File: src/rtl/serial_acc_bank_if.sv
// Bus bundle for serial_acc_bank: serial frame input, clear/channel control,
// registered read port and per-channel status flags.
interface serial_acc_bank_if #(
  parameter int ACC_W    = 128,
  parameter int CHANNELS = 4,
  parameter int CH_W     = 2
);
  logic                rx;
  logic                add;
  logic                sub;
  logic                clear;
  logic [CH_W-1:0]     ch;
  logic [CH_W-1:0]     rd_ch;
  logic [ACC_W-1:0]    rd_data;
  logic                busy;
  logic                done;
  logic [CHANNELS-1:0] overflow;
  logic [CHANNELS-1:0] trunc;

  modport master (
    output rx, add, sub, clear, ch, rd_ch,
    input  rd_data, busy, done, overflow, trunc
  );

  modport slave (
    input  rx, add, sub, clear, ch, rd_ch,
    output rd_data, busy, done, overflow, trunc
  );
endinterface

File: src/rtl/serial_acc_bank.sv
// Multi-channel serial accumulator: deserialises an MSB-first frame and adds or
// subtracts it into one of CHANNELS accumulators. Define SACC_SATURATE_EN to clamp on overflow.
module serial_acc_bank #(
  parameter int SHIFT_W  = 33,
  parameter int ACC_W    = 128,
  parameter int CHANNELS = 4,
  parameter int CH_W     = 2
) (
  input  logic               clk,
  input  logic               rst,
  serial_acc_bank_if.slave   bus
);
  localparam int CNT_W = $clog2(SHIFT_W + 2);

  typedef enum logic {IDLE, SHIFT} state_t;

  state_t              state, state_nxt;
  logic [SHIFT_W-1:0]  shift;
  logic [CNT_W-1:0]    cnt;
  logic [CH_W-1:0]     lat_ch;
  logic                lat_sub;
  logic [ACC_W-1:0]    acc [CHANNELS];
  logic [ACC_W-1:0]    rd_q, rd_nxt;
  logic                busy_q, done_q;
  logic [CHANNELS-1:0] ovf_q, trunc_q;

  logic                start, commit, clr, trunc_hit;
  logic [ACC_W-1:0]    cur, result;
  logic [ACC_W:0]      wide;
  logic                wrap;

  // NOTE: every signal written here gets a default first, so no path can infer a latch.
  always_comb begin
    state_nxt = state;
    start     = 1'b0;
    commit    = 1'b0;
    clr       = 1'b0;
    trunc_hit = 1'b0;
    case (state)
      IDLE: begin
        if (bus.add && !bus.clear) begin
          start     = 1'b1;
          state_nxt = SHIFT;
        end else if (!bus.add && bus.clear) begin
          clr = 1'b1;
        end
      end
      SHIFT: begin
        if (bus.add) begin
          trunc_hit = (cnt >= CNT_W'(SHIFT_W));
        end else begin
          commit    = 1'b1;
          state_nxt = IDLE;
        end
      end
      default: state_nxt = IDLE;
    endcase
  end

  // Commit arithmetic: one extra bit captures carry-out (add) or borrow (sub).
  always_comb begin
    cur = '0;
    for (int i = 0; i < CHANNELS; i++) begin
      if (lat_ch == CH_W'(i)) cur = acc[i];
    end
    wide = lat_sub ? ({1'b0, cur} - {1'b0, ACC_W'(shift)})
                   : ({1'b0, cur} + {1'b0, ACC_W'(shift)});
    wrap = wide[ACC_W];
`ifdef SACC_SATURATE_EN
    if (wrap) result = lat_sub ? '0 : '1;
    else      result = wide[ACC_W-1:0];
`else
    result = wide[ACC_W-1:0];
`endif
  end

  // Out-of-range read channels return zero.
  always_comb begin
    rd_nxt = '0;
    for (int i = 0; i < CHANNELS; i++) begin
      if (bus.rd_ch == CH_W'(i)) rd_nxt = acc[i];
    end
  end

  // NOTE: sequential state uses non-blocking assignments only, so every read sees pre-edge values.
  always_ff @(posedge clk or posedge rst) begin
    if (rst) begin
      state   <= IDLE;
      shift   <= '0;
      cnt     <= '0;
      lat_ch  <= '0;
      lat_sub <= 1'b0;
      rd_q    <= '0;
      busy_q  <= 1'b0;
      done_q  <= 1'b0;
      ovf_q   <= '0;
      trunc_q <= '0;
      // NOTE: the accumulator array is architectural state and must read zero after reset, so it is reset explicitly.
      for (int i = 0; i < CHANNELS; i++) acc[i] <= '0;
    end else begin
      state  <= state_nxt;
      busy_q <= (state_nxt == SHIFT);
      done_q <= commit;
      rd_q   <= rd_nxt;

      if (start) begin
        shift   <= SHIFT_W'(bus.rx);
        cnt     <= CNT_W'(1);
        lat_ch  <= bus.ch;
        lat_sub <= bus.sub;
      end else if (state == SHIFT && bus.add) begin
        shift <= {shift[SHIFT_W-2:0], bus.rx};
        if (cnt >= CNT_W'(SHIFT_W)) cnt <= CNT_W'(SHIFT_W + 1);
        else                        cnt <= cnt + CNT_W'(1);
      end

      for (int i = 0; i < CHANNELS; i++) begin
        if (commit && lat_ch == CH_W'(i)) begin
          acc[i] <= result;
          if (wrap) ovf_q[i] <= 1'b1;
        end else if (clr && bus.ch == CH_W'(i)) begin
          acc[i]     <= '0;
          ovf_q[i]   <= 1'b0;
          trunc_q[i] <= 1'b0;
        end
        if (trunc_hit && lat_ch == CH_W'(i)) trunc_q[i] <= 1'b1;
      end
    end
  end

  assign bus.rd_data  = rd_q;
  assign bus.busy     = busy_q;
  assign bus.done     = done_q;
  assign bus.overflow = ovf_q;
  assign bus.trunc    = trunc_q;
endmodule

File: src/flat_wrapper.sv
// flat-port wrapper written by rule: the top's interface ports become plain ports
module serial_acc_bank_flat 
#(
  parameter int SHIFT_W  = 33,
  parameter int ACC_W    = 128,
  parameter int CHANNELS = 4,
  parameter int CH_W     = 2
)
  (clk, rst, bus_rx, bus_add, bus_sub, bus_clear, bus_ch, bus_rd_ch, bus_rd_data, bus_busy, bus_done, bus_overflow, bus_trunc);
  serial_acc_bank_if #(.ACC_W(ACC_W), .CHANNELS(CHANNELS), .CH_W(CH_W)) bus_i ();
  input  logic clk;
  input  logic rst;
  input wire logic [$bits(bus_i.rx)-1:0] bus_rx;
  input wire logic [$bits(bus_i.add)-1:0] bus_add;
  input wire logic [$bits(bus_i.sub)-1:0] bus_sub;
  input wire logic [$bits(bus_i.clear)-1:0] bus_clear;
  input wire logic [$bits(bus_i.ch)-1:0] bus_ch;
  input wire logic [$bits(bus_i.rd_ch)-1:0] bus_rd_ch;
  output wire logic [$bits(bus_i.rd_data)-1:0] bus_rd_data;
  output wire logic [$bits(bus_i.busy)-1:0] bus_busy;
  output wire logic [$bits(bus_i.done)-1:0] bus_done;
  output wire logic [$bits(bus_i.overflow)-1:0] bus_overflow;
  output wire logic [$bits(bus_i.trunc)-1:0] bus_trunc;
  assign bus_i.rx = bus_rx;
  assign bus_i.add = bus_add;
  assign bus_i.sub = bus_sub;
  assign bus_i.clear = bus_clear;
  assign bus_i.ch = bus_ch;
  assign bus_i.rd_ch = bus_rd_ch;
  assign bus_rd_data = bus_i.rd_data;
  assign bus_busy = bus_i.busy;
  assign bus_done = bus_i.done;
  assign bus_overflow = bus_i.overflow;
  assign bus_trunc = bus_i.trunc;
  serial_acc_bank #(.SHIFT_W(SHIFT_W), .ACC_W(ACC_W), .CHANNELS(CHANNELS), .CH_W(CH_W)) u_core (.clk(clk), .rst(rst), .bus(bus_i));
endmodule
File: config.mk
export PLATFORM = ihp-sg13g2
export DESIGN_NAME = serial_acc_bank_flat
export DESIGN_NICKNAME = d
export VERILOG_FILES = /design/src/rtl/serial_acc_bank_if.sv /design/src/rtl/serial_acc_bank.sv /design/src/flat_wrapper.sv
export SDC_FILE = /design/constraint.sdc
export NUM_CORES = 2
export LEC_CHECK = 0
export BUFFER_PORTS_ARGS = -buffer_cell sg13g2_buf_2
export CAP_MARGIN = 20
export CORE_MARGIN = 22
export CORE_UTILIZATION = 47
export CTS_CLUSTER_DIAMETER = 30
export CTS_CLUSTER_SIZE = 5
export DETAILED_ROUTE_END_ITERATION = 7
export HOLD_SLACK_MARGIN = 0.05
export SYNTH_ARGS = -nofsm -noshare
export SYNTH_HDL_FRONTEND = slang
export SYNTH_SLANG_ARGS = --single-unit
File: constraint.sdc
create_clock -name clk -period 41 [get_ports clk]
set_clock_uncertainty 0.1 [all_clocks]
set_input_delay 12.3 -clock clk [delete_from_list [all_inputs] [get_ports clk]]
set_output_delay 12.3 -clock clk [all_outputs]
set_load 0.03 [all_outputs]
==> summary.md <==
| Metric | Value |
|---|---|
| Routability congestion estimate from global placement | 0.508 |
| Worst slew margin relative to its limit | 64.2% |
| Final setup violating endpoints | 0 |
| Overflow left after global routing | 0 |
| Total wire length | 171,000 um |
| CTS Hold Bufs | 0 |
| DR DRC count | 0 |
| Largest net degree at the start of global routing | 17 |
| Final sum of negative setup slack | 0 ns |
| Gate family responsible for the most delay along the worst path | buffers and inverters |
| TritonCTS clock tree | built |
| Number of buffer and inverter instances along the worst setup path | 11 |
| Area growth from synthesis to layout | 17.3% |
| Commonest non-fill, non-tap cells in the layout | 692 x dfrbpq_1, 575 x o21ai_1, 549 x buf_1, 495 x nand3_1, 310 x inv_1 |
| Number of distinct library cells after synthesis | 38 |
| Vert. Die Dim | 449 um |
| Floorplan Core Area | 162,000 um2 |
| Number of vias in the routed layout | 35,131 |
| Prevailing post-synth register cell | dfrbpq_1 |
| Synth Instances | 4,459 |
| Cell area after synthesis | 76,900 um2 |
| Area taken by multi-input logic gates | 36,400 um2 |
| Number of max-fanout violations in the final report | 1 |
| CTS buffer count | 251 |
| Top cell by count, worst path | buf_1 |
| Number of port buffers | 147 |
| Leakage dissipation | 5210 nW |
| Number of hold-slack violations in the final timing report | 0 |
| Clock transition at the registers of the reported paths | 0.02 ns |
| Number of antenna violations at the first check in global routing | 1 |
| Mean cell area of the mapped netlist | 17.3 um2 |
| Share of the clock period used by the worst path | 35.3% |
| Number of nets in the synthesized netlist | 4,469 |
| Net count, final | 4,837 |
| Storage cell area | 33,900 um2 |
| Starting density of the core | 47.5% |
| Total of fill cells in the finished design | 8,383 |
| CP max-delay cell | buf_1 |
| Setup CP Type | primary input to flop |
| Flop and latch count out of synthesis | 692 |
| Number of tapcells | 0 |
| Depth of the CTS H-tree | 5 |
| Overall die width | 449 um |
| Total iterations of the first detailed-routing run | 5 |
| Pins over their slew limit | 0 |
| Power density cells | 43.5 nW/um2 |
| Outcome | finished, violations left |
| Ordered cell list for the critical path | buf_2, nand2b_1, buf_1, or3_1, buf_1, buf_1, buf_1, buf_1, buf_1, buf_1, buf_1, buf_1, buf_1, nand3_1, o21ai_1 |
| Maximum operating frequency | 69.1 MHz |
| Slew at the pin with the worst max-slew slack | 0.897 ns |
| Cts repair resizes | 0 |
| Via count of the first global-routing pass | 35,445 |
| Number of instances in the placed design | 4,574 |
| Critical Path Sink Type | flop |
| Most common cell after layout, fill and taps aside | dfrbpq_1 |
| Number of buffers added for setup after CTS | 0 |
| Number of top-level design ports | 148 |
| Failing checks | max-fanout violations |
| Iteration-0 DRC Markers | 2,011 |
| Maximum buffer depth of the clock tree | 4 |
| Die area | 201,000 um2 |
| Count of warnings emitted by yosys | 1 |
| Number of maximum-capacitance violations | 0 |
| Data required time at the worst endpoint | 41.19 ns |
| Slowest cell delay on critical path | 0.23 ns |
| Filler-free cell count of the finished design | 4,977 |
| Fraction of layout cells with a size suffix above 1 | 10.7% |
| Clock latency at the later pin of the worst-skew pair | 0.42 ns |
| Detail Route Antenna Nets | 0 |
| Data arrival time of the worst path | 14.66 ns |
| Sequential-to-total area share from yosys stat | 44.1% |
| Class of the tightest hold or removal check | flop to flop |
| Setup repair after global routing missed its margin | false |
| Clock sink count | 692 |
| Post-DR wirelength/cell | 34.3 um |
| Crit path max fanout | 8 |
| Worst VDD drop | 971 uV |
| Crit path time final | 14.48 ns |
| Post-DP HPWL | 129,000 um |
| Cell row count | 106 |
| Average vias per placed instance | 7.06 |
| Global-route wire length before repair | 259,000 um |
| Clock root buffer master | buf_16 |
| Global Route Usage Sum | 10.7% |
| Element type at the critical path start | primary input |
[per-stage QoR]
step | utilization (%) | setup WS [ns] | total power [W] | instance area, um2 | hold slack (ns)
floorplan | - | 16.79 | 0.00235 | 76900 | 0.172
global placement | 47.5 | 26.21 | 0.00258 | 77000 | 0.174
detailed placement | 47.5 | 26.16 | 0.00259 | 77000 | 0.179
CTS | 55.7 | 26.65 | 0.00392 | 90200 | 0.187
global route | 55.7 | 26.39 | 0.00409 | 90200 | 0.197
finish | 55.7 | 26.52 | 0.00393 | 90200 | 0.181
[where the power goes]
group          total (W)  switching [W]  internal [W]
combinational    0.00122       0.000752      0.000468
clock            0.00133       0.000334      0.000987
sequential       0.00138       0.000108       0.00127
[routing by layer]
metal	up-vias	global-route usage, %	part of all wire (%)	wire, um
Metal1	17457	-	-	-
Metal2	16727	25.1	50	84700
Metal3	934	18.3	47	80300
Metal4	13	0.120	3.3	5660
Metal5	-	0	0.11	185
[flip-flops by register name (all words and copies together), names as in the netlist]
signal and count:
u_core.bus.rd_data 128, u_core.state 1, u_core.bus.done 1, u_core.lat_ch 2
u_core.bus.overflow 4, u_core.cnt 6, u_core.lat_sub 1, u_core.bus.trunc 4
u_core.shift 33, u_core.acc 512
[final cells by class]
class	count	share of cell area (%)
multi-input cells	2929	40.3
flip-flops and latches	692	37.6
clock buffers	292	13.9
repair buffers	696	5.89
inverters	257	1.56
clock inverters	109	0.764
diodes	2	0.0121
[cell usage after synthesis (all sizes together), types with 29 or more instances]
cell,number,area share (%)
dfrbpq,692,44
buf,581,6.9
o21ai,575,6.8
nand3,495,5.8
nand2,285,2.7
inv,257,1.8
mux4,256,13
xnor2,195,3.7
nor2,170,1.6
a22oi,131,1.8
nor3,117,1.5
a21oi,114,1.4
and2,94,1.1
or2,64,0.75
nor4,57,0.99
a21o,52,0.86
mux2,48,1.1
nand2b,42,0.50
nand4,38,0.54
and3,36,0.59
xor2,36,0.68
a221oi,29,0.55
[worst paths after layout]
check / startpoint / to / slack, ns / cells past startpoint
min in group asynchronous: rst / u_core.acc[263] / 12.13 / 2
hold / removal: u_core.bus.overflow[2] / u_core.bus.overflow[2] / 0.18 / 2
setup / recovery: bus_add / u_core.acc[446] / 26.52 / 15
setup reg to reg: u_core.lat_ch[1] / u_core.acc[247] / 34.41 / 26
max in group asynchronous: rst / u_core.bus.rd_data[52] / 26.91 / 9
hold reg to reg: u_core.bus.overflow[2] / u_core.bus.overflow[2] / 0.18 / 2
[cell families (layout without fill, tap and decap cells)]
kind of cell	count (synthesis)	count (layout)	synth area share, %
and+or+nand+nor	1493	1493	17.7
AOI/OAI and AO/OA	901	901	11.4
buffers and inverters	838	1354	8.68
DFF	692	692	44.1
muxes	304	304	13.8
xor gates and xnor gates	231	231	4.36
other	0	2	0
[worst reg2reg max path, stage by stage, from the launching register on]
cell      delay, ns
dfrbpq_1       0.27
buf_1          0.34
buf_1          0.47
buf_1          0.33
buf_1          0.39
buf_1          0.41
buf_1          0.41
buf_1          0.35
mux4_1         0.40
or2_1          0.17
or3_1          0.18
nor2_1         0.10
nand2b_1       0.12
nor3_1         0.20
nor2b_1        0.10
nand2b_1       0.06
a21oi_1        0.07
a221oi_1       0.29
o21ai_1        0.28
and2_1         0.21
a21o_2         0.21
nor3_2         0.17
a22oi_1        0.20
nand2_2        0.08
mux2_1         0.18
xnor2_1        0.23
o21ai_1        0.12
No activity file was read; power rests on OpenSTA's default activity.
